<file path="config.mk">
export PLATFORM = ihp-sg13g2
export DESIGN_NAME = hazard_ctrl
export DESIGN_NICKNAME = d
export VERILOG_FILES = /design/src/rtl/hazard_ctrl.sv
export SDC_FILE = /design/constraint.sdc
export NUM_CORES = 1
export LEC_CHECK = 0
export ABC_AREA = 1
export BUFFER_PORTS_ARGS = -buffer_cell sg13g2_buf_2
export CAP_MARGIN = 40
export CORE_ASPECT_RATIO = 0.7
export CORE_MARGIN = 20
export CORE_UTILIZATION = 56
export DETAILED_ROUTE_END_ITERATION = 8
export GPL_TIMING_DRIVEN = 0
export PLACE_DENSITY = 0.94
export SLEW_MARGIN = 20
export SYNTH_ARGS = -nofsm -noshare
export SYNTH_HDL_FRONTEND = slang
export SYNTH_SLANG_ARGS = --single-unit
</file>
<file path="constraint.sdc">
create_clock -name clk -period 3 [get_ports clk]
set_clock_uncertainty 0.15 [all_clocks]
set_input_delay 0.75 -clock clk [delete_from_list [all_inputs] [get_ports clk]]
set_output_delay 0.75 -clock clk [all_outputs]
set_load 0.01 [all_outputs]
</file>
<file path="src/rtl/hazard_ctrl.sv">
// Pipeline hazard controller: load-use stalls/bubbles, EXE-resolved branch/JALR redirects
// held across memory stalls, and saturating redirect/load-use event counters.
module hazard_ctrl #(
    parameter int unsigned DATA_W = 32,
    parameter int unsigned CNT_W  = 16
) (
    input  logic              clk,
    input  logic              rst,
    input  logic              Istall,
    input  logic              Dstall,
    input  logic [4:0]        rs1_addr_ID,
    input  logic [4:0]        rs2_addr_ID,
    input  logic              rs1_used_ID,
    input  logic              rs2_used_ID,
    input  logic [4:0]        rd_addr_EXE,
    input  logic              mem_read_EXE,
    input  logic              branch_taken_EXE,
    input  logic [DATA_W-1:0] branch_target_EXE,
    input  logic              jalr_EXE,
    input  logic [DATA_W-1:0] jalr_target_EXE,
    output logic              pc_hold,
    output logic              if_id_hold,
    output logic              bubble_ID_EXE,
    output logic              flush,
    output logic              flush_jalr,
    output logic              redirect_valid,
    output logic [DATA_W-1:0] redirect_pc,
    output logic [1:0]        state_o,
    output logic [CNT_W-1:0]  redirect_cnt,
    output logic [CNT_W-1:0]  loaduse_cnt
);

    typedef enum logic [1:0] {
        StRun      = 2'd0,
        StPendBr   = 2'd1,
        StPendJalr = 2'd2
    } state_t;

    state_t            r_state;
    logic [DATA_W-1:0] r_pend_pc;
    logic [CNT_W-1:0]  r_redirect_cnt;
    logic [CNT_W-1:0]  r_loaduse_cnt;

    logic w_stall;
    logic w_run;
    logic w_pend_br;
    logic w_pend_jalr;
    logic w_fresh_jalr;
    logic w_fresh_br;
    logic w_flush;
    logic w_flush_jalr;
    logic w_redirect;
    logic w_rs1_hit;
    logic w_rs2_hit;
    logic w_lu;
    logic w_lu_eff;
    logic w_bubble;
    logic [DATA_W-1:0] w_redirect_pc;

    assign w_stall     = Istall | Dstall;
    assign w_run       = (r_state == StRun);
    assign w_pend_br   = (r_state == StPendBr);
    assign w_pend_jalr = (r_state == StPendJalr);

    // JALR takes priority over a simultaneous taken branch.
    assign w_fresh_jalr = jalr_EXE & w_run;
    assign w_fresh_br   = branch_taken_EXE & ~jalr_EXE & w_run;

    assign w_flush      = (w_fresh_br | w_pend_br) & ~w_stall;
    assign w_flush_jalr = (w_fresh_jalr | w_pend_jalr) & ~w_stall;
    assign w_redirect   = w_flush | w_flush_jalr;

    always_comb begin
        w_redirect_pc = '0;
        if (w_pend_br || w_pend_jalr) begin
            w_redirect_pc = r_pend_pc;
        end else if (w_fresh_jalr) begin
            w_redirect_pc = jalr_target_EXE;
        end else if (w_fresh_br) begin
            w_redirect_pc = branch_target_EXE;
        end
    end

    assign w_rs1_hit = rs1_used_ID & (rs1_addr_ID == rd_addr_EXE);
    assign w_rs2_hit = rs2_used_ID & (rs2_addr_ID == rd_addr_EXE);
    assign w_lu      = mem_read_EXE & (rd_addr_EXE != 5'd0) & (w_rs1_hit | w_rs2_hit);

    // The ID instruction is wrong-path whenever a redirect is in flight.
    assign w_lu_eff  = w_lu & ~w_redirect & w_run;
    assign w_bubble  = w_lu_eff & ~w_stall;

    always_ff @(posedge clk or posedge rst) begin
        if (rst) begin
            r_state   <= StRun;
            r_pend_pc <= '0;
        end else begin
            case (r_state)
                StRun: begin
                    if (w_fresh_jalr && w_stall) begin
                        r_state   <= StPendJalr;
                        r_pend_pc <= jalr_target_EXE;
                    end else if (w_fresh_br && w_stall) begin
                        r_state   <= StPendBr;
                        r_pend_pc <= branch_target_EXE;
                    end
                end
                StPendBr, StPendJalr: begin
                    if (!w_stall) begin
                        r_state <= StRun;
                    end
                end
                default: r_state <= StRun;
            endcase
        end
    end

    always_ff @(posedge clk or posedge rst) begin
        if (rst) begin
            r_redirect_cnt <= '0;
            r_loaduse_cnt  <= '0;
        end else begin
            if (w_redirect && !(&r_redirect_cnt)) begin
                r_redirect_cnt <= r_redirect_cnt + CNT_W'(1);
            end
            if (w_bubble && !(&r_loaduse_cnt)) begin
                r_loaduse_cnt <= r_loaduse_cnt + CNT_W'(1);
            end
        end
    end

    assign pc_hold        = w_stall | w_lu_eff;
    assign if_id_hold     = w_stall | w_lu_eff;
    assign bubble_ID_EXE  = w_bubble;
    assign flush          = w_flush;
    assign flush_jalr     = w_flush_jalr;
    assign redirect_valid = w_redirect;
    assign redirect_pc    = w_redirect_pc;
    assign state_o        = r_state;
    assign redirect_cnt   = r_redirect_cnt;
    assign loaduse_cnt    = r_loaduse_cnt;

endmodule
</file>
Yosys cells after proc, flatten, opt, wreduce, memory -nomap -nowiden
Cells that the tools add are included.
Widths: inputs -> output; s select.

cells by class
  order comparisons = 0
  reductions and logical operators = 15
  bitwise gates (word level) = 21
  div/mod/pow operators = 0
  mux-type cells = 9
  equality and inequality tests = 6
  add/sub/neg operators = 2
  multipliers = 0
  shift-type cells = 0

operators with widths
  cell                   number
  $mux 32                5
  $add 16x1->16 const B  2
  $reduce_and 16->1      2
  $and 1x1->1            12
  $eq 5x5->1             2
  $mux 2                 3
  $or 1x1->1             6
  $reduce_bool 5->1      1
  $logic_and 1x1->1      4
  $pmux 2 s2             1
  $reduce_and 2->1       2
  $ne 3x1->1 const B     1
  $not 1->1              3
  $eq 2x1->1 const B     1
  $eq 2x2->1 const B     1
  $logic_not 1->1        2
  $logic_not 2->1        1
  $ne 2x2->1 const B     1
  $reduce_bool 2->1      1
  $reduce_or 2->1        1
  $logic_or 1x1->1       1

storage, ports and cells
  memory bits (read-only) = 0
  memory bits (writable) = 0
  bits in latches = 0
  output and inout bits = 72
  input bits = 88
  logic and storage cells = 57
  memories kept = 0
  flip-flop bits (word level) = 66

Longest topological paths before layout
Gate-level depths: netlist of run 1.

  depth in word-level cells = 11
  depth in mapped cells = 16

Worst setup path after synthesis of run 1
OpenSTA, ideal clock, no wires.

  kind = input -> output
  start = in branch_taken_EXE
  end = out bubble_ID_EXE
  buffers on the path = 2
  cell stages on the path = 8
  data arrival time = 1.670 ns
  data required time = 2.100 ns
  setup slack = 0.430 ns
  cells stage by stage = nor2b_1 o21ai_1 a21oi_1 buf_4 nor2_1 nand2_1 nor2_1 buf_1

on the way
  longest elaborated chain between the ends = 9

RTL lines
  what                      line  source
  start, declared           17    input logic branch_taken_EXE,
  $and 1x1->1 (2 in a row)  67    assign w_fresh_br = branch_taken_EXE & ~jalr_EXE & w_run;
  $or 1x1->1                69    assign w_flush = (w_fresh_br | w_pend_br) & ~w_stall;
  $and 1x1->1               69
  $or 1x1->1                71    assign w_redirect = w_flush | w_flush_jalr;
  $not 1->1                 89    assign w_lu_eff = w_lu & ~w_redirect & w_run;
  $and 1x1->1 (2 in a row)  89
  $and 1x1->1               90    assign w_bubble = w_lu_eff & ~w_stall;
  end, declared             23    output logic bubble_ID_EXE,

No other way between the ends.

Worst setup path in the final report of run 1
Ends and elaborated chain as after synthesis.

==> key figures, run 1 <==
Detailed routing
  – DRT antenna net count: 0
  – Routed WL: 21.2 mm
  – DRC Markers: 0
  – Initial DRT Pass Iterations: 5
  – Vias: 4805
  – Initial DRC count: 374
  – Vias/cell: 6.18
  – WL/cell: between 20 and 30 microns

Synth
  – Yosys warns: 1
  – Largest cells by area after synthesis: dfrbpq_1 44%, a21oi_1 8.8%, nor2_1 7.5%, nand3_1 6.0%, nand2_1 5.5%
  – Yosys cell types: 24
  – Register bit total from synthesis: 66
  – Register area share after synthesis: between 40% and 50%
  – Yosys top cell area share: 43.8%
  – Cell area after synthesis: 0.00739 sq mm
  – Syn nets: 629
  – Avg Cell Area, Syn: between 10 and 15 sq um
  – Post-synth top area cell: dfrbpq_1
  – Post-Synthesis Cells: 541

Hold path
  – Hold Path End: r_pend_pc[30]
  – Worst hold path type: register to register
  – Hold path start: r_pend_pc[30]
  – Worst hold stages: 2

Setup path
  – WS Path Type: primary input to output pin
  – Setup crit start kind: primary input
  – R2R cell count: 12
  – Crit end category: output pin
  – Crit Path Max Fanout: 8
  – R2R Path Start: redirect_cnt[0]
  – CP required: 2100 ps
  – Flop2flop setup slack: 600 ps
  – R2r endpoint: redirect_cnt[10]
  – Worst Path Arrival: just under 2000 ps

Placed design
  – Post-DP HPWL: 17.2 mm
  – Cell Area, Placed: 0.00914 sq mm
  – Final Wtd Congestion: roughly 0.60
  – Port buffer count: between 150 and 200
  – Pre-CTS WS: -50.1 ps
  – Placed cell count: 742

Floorplan
  – Std cell rows: 24
  – Starting Density: 59.5%
  – Top Ports: 160
  – Tap Cells: 0
  – Core area: ~0.012 sq mm
  – Die Span X: 177 microns
  – Die Span Y: between 100 and 150 microns
  – Die ar.: 0.0241 sq mm

Power
  – Leak: between 200 and 250 nW
  – Worst VDD drop: 4.70 mV
  – Power Density: roughly 380 mW/mm^2
  – Total power: 3.67 mW

Timing
  – WHS: 156 ps
  – Final worst-path cycle share: between 90% and 100%
  – Worst Tran Pin Value: about 270 ps
  – Setup ws final: 133 ps
  – Fmax: 349 MHz
  – RSZ-0062 raised after global routing: no
  – Min Tclk post-route: 2870 ps
  – Worst slew margin: between 80% and 90%
  – Max Slew Vio Count: 0
  – Final setup violation count: 0
  – Final hold violation count: 0
  – Pins over their fanout limit: 1

Global routing
  – Vias in the first global route: 4648
  – Gr ovfl total: 0
  – Initial antenna violation count: 0
  – GR Util All Layers: about an eighth
  – Largest net degree at the start of global routing: 17
  – First-pass GRT wire length: 32.0 mm

Layout
  – Final net count: 854
  – Synth-to-layout area growth: 30.6%
  – Share of cells above drive strength 1: 25.4%
  – Most common cell after layout, fill and taps aside: buf_2
  – Fin area: ~0.0096 sq mm
  – Register area: around 0.0032 sq mm
  – Post-route insts no fill: around 780
  – N_diodes: 0
  – Multi-input logic area: ~0.0035 sq mm
  – Most frequent cells in the layout: 162 x buf_2, 75 x nor2_1, 73 x buf_1, 72 x a21oi_1, 66 x dfrbpq_1
  – Fill cells: 522

Clock network
  – CTS H-Tree Depth: 4
  – Clock buffer depth: 2
  – CTS Sinks: 66
  – CTS hold repair buffers: 0
  – Root Driver: buf_4
  – Num CTS Buffers: 17
  – Clock latency on the worst-skew pair: 320 ps
  – Clock Pin Slew Worst Setup and Hold Paths: 30 ps
  – CTS tree: built

Run status
  – Status: finished, violations left
  – Failing checks: fanout limit

Flow run
  – Max Cap Viol: 0
-- area by class of cell --
cell class | instances | share of cell area, %
Sequential cell | 66 | 33.5
Inverter | 52 | 2.95
Buffer | 35 | 3.42
Clock inverter | 14 | 0.790
Clock buffer | 17 | 4.06
Timing Repair Buffer | 206 | 18.5
Multi-Input combinational cell | 388 | 36.8
-- kinds of logic after synthesis --
kind of cell              count (synthesis)  synth area share [%]
DFF                                      66                  43.8
buffers and inverters                    87                  8.30
AOI/OAI and AO/OA                       149                  19.2
and+or+nand+nor                         214                  23.8
xor gates and xnor gates                 25                  4.91
-- worst max-delay path: stages --
cell and delay, ps:
buf_2 60, nor2b_1 80, o21ai_1 120, a21oi_1 100
buf_4 90, buf_1 140, nor2_1 90, nand2_1 130
nor2_2 160, buf_1 140, buf_2 100
-- flip-flops by register name, indices dropped and copies added (netlist names) --
signal and count:
r_pend_pc 32, loaduse_cnt 16, redirect_cnt 16, state_o 2
-- cells in the mapped netlist --
master	number
nor2_1	76
buf_1	26
o21ai_1	42
buf_4	3
dfrbpq_1	66
nand2_1	56
xnor2_1	13
nand2b_1	1
a21oi_1	72
buf_2	3
inv_1	52
nand2_2	4
nor2b_2	4
nor4_1	3
a21o_1	1
nor3_1	2
nand4_1	4
nand3b_1	1
nor2b_1	11
a22oi_1	34
buf_8	3
nor3_2	3
nand3_1	49
xor2_1	12
-- worst max-delay path by stage --
stage	end	slack, ps	startpoint	cells after the start
floorplan	bubble_ID_EXE	430	branch_taken_EXE	8
global placement	bubble_ID_EXE	30	branch_taken_EXE	10
detailed placement	bubble_ID_EXE	-50	branch_taken_EXE	11
CTS	bubble_ID_EXE	60	Istall	11
global route	bubble_ID_EXE	2	branch_taken_EXE	11
finish	bubble_ID_EXE	130	branch_taken_EXE	11
-- through the flow --
| stage | utilization, % | TNS [ps] |
|---|---|---|
| floorplan | - | 0 |
| global placement | 71.2 | 0 |
| detailed placement | 73.6 | -50.1 |
| CTS | 77.4 | 0 |
| global route | 77.7 | 0 |
| finish | 77.7 | 0 |
-- report_power, final --
part	total (mW)	switching, mW	internal, mW
clock	0.686	0.270	0.415
sequential	1.63	0.110	1.52
combinational	1.36	0.816	0.539
-- repair_timing --
item / in CTS / in global routing
endpoints found under the setup margin: 1 / 1
gates resized for setup: 1 / 1
pin swaps: 0 / 1
setup buffers: 0 / 5
-- per-layer routing --
metal   up-vias  wire length [microns]  part of all wire [%]  global-route usage [%]
Metal3      249                   9090                    43                    17.9
Metal1     2333                      -                     -                       -
Metal5        -                     80                  0.38                       0
Metal4       11                   1260                   6.0                   0.682
Metal2     2212                  10700                    51                    30.4
(Power assumes the default switching activity.)
==> run 2: changes to the inputs <==
--- a/config.mk
+++ b/config.mk
@@ -14,6 +14,7 @@
 export DETAILED_ROUTE_END_ITERATION = 8
 export GPL_TIMING_DRIVEN = 0
 export PLACE_DENSITY = 0.94
+export RECOVER_POWER = 25
 export SLEW_MARGIN = 20
 export SYNTH_ARGS = -nofsm -noshare
 export SYNTH_HDL_FRONTEND = slang
==> key figures, run 2 (synthesis results as in run 1) <==
Power
  – Worst VDD drop: 4.70 mV (+0.14%)
  – Power Density: 382 mW/mm^2 (+0.23%)
  – Leak: 243 nW (about the same)
  – Total power: 3.68 mW (about the same)

Clock network
  – Clock buffer depth: 2 (unchanged)
  – Clock latency on the worst-skew pair: 320 ps (about the same)
  – Num CTS Buffers: 17 (unchanged)
  – CTS tree: built
  – CTS H-Tree Depth: 4 (unchanged)
  – Clock Pin Slew Worst Setup and Hold Paths: 30 ps (about the same)
  – CTS Sinks: 66 (unchanged)
  – Root Driver: buf_4
  – CTS hold repair buffers: 0 (unchanged)

Setup path
  – WS Path Type: primary input to output pin
  – Crit end category: output pin
  – Crit Path Max Fanout: 8 (unchanged)
  – Worst path cell trace: buf_2 -> nor2b_1 -> o21ai_1 -> a21oi_1 -> buf_4 -> buf_1 -> nor2_1 -> nand2_1 -> nor2_2 -> buf_1 -> buf_2
  – CP required: 2100 ps (about the same)
  – Setup crit start kind: primary input
  – Slowest cell on the critical path: nor2_2
  – Flop2flop setup slack: 600 ps (about the same)
  – R2R cell count: 12 (unchanged)
  – R2R Path Start: redirect_cnt[0]
  – Worst Path Arrival: 1970 ps (about the same)
  – Max incr delay on CP: 160 ps (about the same)
  – R2r endpoint: redirect_cnt[13]

Layout
  – Final net count: 854 (unchanged)
  – Fill cells: 523 (+0.19%)
  – Synth-to-layout area growth: 30.3%
  – Most frequent cells in the layout: 153 x buf_2, 82 x buf_1, 75 x nor2_1, 72 x a21oi_1, 66 x dfrbpq_1
  – N_diodes: 0 (unchanged)
  – Post-route insts no fill: 778 (unchanged)
  – Largest register by flop count: r_pend_pc
  – Max reg flops: 32 (unchanged)
  – Most common cell after layout, fill and taps aside: buf_2
  – Share of cells above drive strength 1: 24.3% (-1.2 points)

Detailed routing
  – Vias: 4796 (-0.19%)
  – Routed WL: 21.2 mm (unchanged)
  – WL/cell: 27.2 microns (unchanged)
  – Initial DRC count: 393 (+5.1%)
  – DRC Markers: 0 (unchanged)
  – Initial DRT Pass Iterations: 5 (unchanged)
  – DRT antenna net count: 0 (unchanged)
  – Vias/cell: 6.16 (-0.19%)

Timing
  – Worst slew margin: 89.2% (-0.17 points)
  – Min Tclk post-route: 2870 ps (+0.855 ps)
  – Max Slew Vio Count: 0 (unchanged)
  – RSZ-0062 raised after global routing: no
  – Pins over their fanout limit: 1 (unchanged)
  – Final setup violation count: 0 (unchanged)
  – WHS: 155 ps (-1.38 ps)
  – Setup_tns: 0 ps (unchanged)
  – Fmax: 349 MHz (about the same)
  – Worst Tran Pin Value: 271 ps (+4.17 ps)
  – Final worst-path cycle share: 95.6% (about the same)
  – Final hold violation count: 0 (unchanged)

Global routing
  – Initial antenna violation count: 0 (unchanged)
  – Vias in the first global route: 4648 (unchanged)
  – Largest net degree at the start of global routing: 17 (unchanged)
  – First-pass GRT wire length: 32.0 mm (unchanged)
  – Gr ovfl total: 0 (unchanged)
  – GR Util All Layers: 11.8% (unchanged)

Run status
  – Status: finished, violations left
  – Failing checks: fanout limit

Floorplan
  – Die ar.: 0.0241 sq mm (unchanged)
  – Starting Density: 59.5% (unchanged)
  – Top Ports: 160 (unchanged)
  – Die Span Y: 136 microns (unchanged)
  – Std cell rows: 24 (unchanged)
  – Tap Cells: 0 (unchanged)
  – Die Span X: 177 microns (unchanged)
  – Core area: 0.0124 sq mm (unchanged)

Placed design
  – Placed cell count: 742 (unchanged)
  – Final Wtd Congestion: 0.598 (unchanged)
  – Port buffer count: 159 (unchanged)
  – Post-DP HPWL: 17.2 mm (unchanged)

Hold path
  – Worst hold path type: register to register
  – Hold path start: r_pend_pc[30]
  – Worst hold stages: 2 (unchanged)
  – Hold Path End: r_pend_pc[30]

Flow run
  – Max Cap Viol: 0 (unchanged)
run 2: per-layer routing:
layer   routed length, microns  vias to the layer above  global-route usage (%)
Metal5                      24                        -                       0
Metal3                    9170                      243                    17.9
Metal1                       -                     2333                       -
Metal4                    1240                        6                   0.682
Metal2                   10700                     2214                    30.4
run 2: how the worst max path moves through the flow:
stage                     start       endpoint  cells past startpoint
2_1_floorplan  branch_taken_EXE  bubble_ID_EXE                      8
3_3_place_gp   branch_taken_EXE  bubble_ID_EXE                     10
3_5_place_dp   branch_taken_EXE  bubble_ID_EXE                     11
4_1_cts                  Istall  bubble_ID_EXE                     11
5_1_grt        branch_taken_EXE  bubble_ID_EXE                     11
6_report       branch_taken_EXE  bubble_ID_EXE                     11
run 2: metrics by stage:
stage          cell area [sq um]  setup WS [ps]  utilization, %
2_1_floorplan               7390            430               -
3_3_place_gp                8830           28.9            71.2
3_5_place_dp                9140          -50.1            73.6
4_1_cts                     9610           57.5            77.4
5_1_grt                     9630           1.56            77.6
6_report                    9630            133            77.6
run 2: report_power, final:
group	switching (mW)	internal, mW	total, mW
Combinational	0.820	0.538	1.36
Sequential	0.109	1.52	1.63
Clock	0.271	0.415	0.686
Total	1.20	2.48	3.68
run 2: worst max-delay path, delay by kind of cell:
family | cells | cell delay, ps
AO/OA/AOI/OAI | 2 | 220
buffers and inverters | 5 | 540
AND/OR/NAND/NOR | 4 | 460
run 2: area by class of cell:
type / count / area, sq um / area share [%]
inverters: 52 / 285 / 2.96
clock inverters: 14 / 76.2 / 0.791
plain buffers: 35 / 330 / 3.43
clock buffers: 17 / 392 / 4.07
multi-input cells: 388 / 3550 / 36.8
flip-flops and latches: 66 / 3230 / 33.6
repair buffers: 206 / 1770 / 18.4
run 2: repair_timing:
item | in CTS | in global routing
pin swaps | 0 | 1
resized for setup | 1 | 1
setup buffers | 0 | 5
setup endpoints to repair | 1 | 1
==> run 3: changes to the inputs <==
--- a/config.mk
+++ b/config.mk
@@ -10,10 +10,10 @@
 export CAP_MARGIN = 40
 export CORE_ASPECT_RATIO = 0.7
 export CORE_MARGIN = 20
-export CORE_UTILIZATION = 56
+export CORE_UTILIZATION = 30
 export DETAILED_ROUTE_END_ITERATION = 8
 export GPL_TIMING_DRIVEN = 0
-export PLACE_DENSITY = 0.94
+export PLACE_DENSITY = 0.58
 export RECOVER_POWER = 25
 export SLEW_MARGIN = 20
 export SYNTH_ARGS = -nofsm -noshare
==> key figures, run 3 (synthesis results as in run 1) <==
Setup path
  – Slowest cell on the critical path: nor2_2
  – Worst path cell trace: buf_2 -> nor2b_1 -> o21ai_1 -> a21oi_1 -> buf_4 -> buf_2 -> nor2_1 -> nand2_1 -> nor2_2 -> buf_1 -> buf_2
  – Worst Path Arrival: 1950 ps (-20 ps)
  – Most used cell, CP: buf_2
  – Setup crit start: branch_taken_EXE
  – Critical Path Sink: bubble_ID_EXE
  – R2r endpoint: redirect_cnt[1]
  – CP required: 2100 ps (about the same)
  – Flop2flop setup slack: 680 ps (+80 ps)
  – WP depth: 11 (unchanged)
  – Setup crit start kind: primary input
  – WS Path Type: primary input to output pin
  – R2R Path Start: redirect_cnt[1]
  – Max incr delay on CP: 160 ps (about the same)
  – R2R cell count: 12 (unchanged)
  – Crit end category: output pin
  – Worst Path Buf+Inv: 5 (unchanged)
  – CP top delay family: buffers and inverters
  – Crit Path Max Fanout: 8 (unchanged)

Layout
  – Synth-to-layout area growth: 35.6%
  – N_diodes: 0 (unchanged)
  – Final net count: 856 (+0.23%)
  – Max reg flops: 32 (unchanged)
  – End-of-flow core utilization: 41.6% (-36 points)
  – Share of cells above drive strength 1: 25.4% (+1.1 points)
  – Most frequent cells in the layout: 162 x buf_2, 75 x nor2_1, 75 x buf_1, 72 x a21oi_1, 66 x dfrbpq_1
  – Fill cells: 1542 (+190%)
  – Largest register by flop count: r_pend_pc
  – Most common cell after layout, fill and taps aside: buf_2

Timing
  – Worst slew margin: 89.6% (+0.45 points)
  – Setup ws final: 150 ps (+17.0 ps)
  – Final worst-path cycle share: 95.0% (-0.57 points)
  – Pins over their fanout limit: 1 (unchanged)
  – RSZ-0062 raised after global routing: no
  – Min Tclk post-route: 2850 ps (-17.0 ps)
  – Worst Tran Pin Value: 260 ps (-11.4 ps)
  – Fmax: 351 MHz (+0.59%)
  – Max Slew Vio Count: 0 (unchanged)
  – Final setup violation count: 0 (unchanged)
  – Final hold violation count: 0 (unchanged)
  – Setup_tns: 0 ps (unchanged)

Clock network
  – Root Driver: buf_8
  – Clock latency on the worst-skew pair: 300 ps (-20 ps)
  – Num CTS Buffers: 17 (unchanged)
  – CTS tree: built
  – CTS Sinks: 66 (unchanged)
  – Clock Pin Slew Worst Setup and Hold Paths: 30 ps (about the same)
  – CTS H-Tree Depth: 4 (unchanged)
  – Clock buffer depth: 2 (unchanged)

Run status
  – Status: finished, violations left
  – Failing checks: fanout limit

Floorplan
  – Std cell rows: 34 (+42%)
  – Die ar.: 0.0390 sq mm (+62%)
  – Top Ports: 160 (unchanged)
  – Core area: 0.0241 sq mm (+94%)
  – Die Span Y: 171 microns (+26%)
  – Starting Density: 30.7% (-29 points)
  – Die Span X: 228 microns (+28%)
  – Tap Cells: 0 (unchanged)

Power
  – Sequential power share: 39.6% (-4.8 points)
  – Total power: 4.12 mW (+12%)
  – Worst VDD drop: 4.16 mV (-12%)
  – P_sw: 1.24 mW (+3.5%)
  – Comb pwr share: 32.5% (-4.4 points)
  – Clock power frac: 27.9% (+9.3 points)
  – Pint: 2.88 mW (+16%)
  – Sw Ratio: 30.1% (-2.5 points)
  – Power Density: 411 mW/mm^2 (+7.7%)
  – Leak: 931 nW (+280%)

Placed design
  – Port buffer count: 159 (unchanged)
  – Pre-CTS WS: -109 ps (-59.1 ps)
  – Final Wtd Congestion: 0.564 (-5.7%)
  – Post-DP HPWL: 18.0 mm (+4.8%)

Global routing
  – Vias in the first global route: 4718 (+1.5%)
  – Largest net degree at the start of global routing: 17 (unchanged)
  – GR Util All Layers: 7.64% (-4.2 points)
  – Initial antenna violation count: 0 (unchanged)
  – Gr ovfl total: 0 (unchanged)
  – First-pass GRT wire length: 33.5 mm (+4.5%)

Detailed routing
  – WL/cell: 27.9 microns (+2.5%)
  – Initial DRT Pass Iterations: 4 (-1)
  – Vias: 4496 (-6.3%)
  – DRT antenna net count: 0 (unchanged)
  – Routed WL: 21.8 mm (+2.8%)
  – Initial DRC count: 255 (-35%)
  – DRC Markers: 0 (unchanged)
  – Vias/cell: 5.76 (-6.5%)

Flow run
  – Max Cap Viol: 0 (unchanged)

Hold path
  – Worst hold path type: register to register
-- run 3: cell count changes in the layout (fill, tap and decap cells not counted) --
cell	change
buf_1	-7
buf_16	+16
buf_4	-1
buf_8	-15
buf_2	+9
-- run 3: how the worst min path moves through the flow --
stage                          to  slack, ps           from  cells past startpoint
global route        r_pend_pc[29]        170  r_pend_pc[29]                      2
finish               r_pend_pc[3]        150   r_pend_pc[3]                      2
global placement     r_pend_pc[0]        140   r_pend_pc[0]                      2
CTS                  r_pend_pc[1]        160   r_pend_pc[1]                      2
detailed placement  r_pend_pc[22]        140  r_pend_pc[22]                      2
floorplan            r_pend_pc[0]        130   r_pend_pc[0]                      2
-- run 3: per-layer routing --
| metal | vias to the layer above | wire, microns | GRT usage, % |
|---|---|---|---|
| Metal4 | 0 | 403 | 0 |
| Metal3 | 67 | 9650 | 12.0 |
| Metal5 | - | 0 | 0 |
| Metal1 | 2340 | - | - |
| Metal2 | 2089 | 11700 | 19.4 |
-- run 3: metrics by stage --
step | hold WS, ps | cell area (sq um) | cells
finish | 154 | 10000 | 780
global route | 172 | 10000 | 780
CTS | 155 | 9970 | 773
detailed placement | 144 | 9140 | 742
global placement | 143 | 8830 | 700
floorplan | 132 | 7390 | 541
-- run 3: layout make-up --
class	instances	area, sq um	share of cell area [%]
Buffer	35	330	3.30
Clock buffer	17	749	7.48
Clock inverter	14	76.2	0.761
Inverter	52	285	2.84
Multi-Input combinational cell	388	3550	35.4
Sequential cell	66	3230	32.3
Timing Repair Buffer	208	1800	17.9
-- run 3: power groups by stage --
stage          clock network (mW)  registers (mW)  logic (mW)
6_report                     1.15            1.63        1.34
5_1_grt                      1.22            1.65        1.49
4_1_cts                      1.17            1.63        1.35
3_5_place_dp                    0            1.64        1.34
3_3_place_gp                    0            1.64        1.24
2_1_floorplan                   0            1.62       0.710
-- run 3: worst min-delay path, delay by kind of cell, from the launching register on --
kind	cells	cell delay [ps]
DFF	1	170
AOI/OAI and AO/OA	1	30
and+or+nand+nor	1	60
-- run 3: repair_timing --
action,CTS,global route
endpoints found under the setup margin,1,2
resized for setup,2,1
pin swaps,0,1
setup buffers,0,7
hold buffers,0,0
gates cloned,0,0
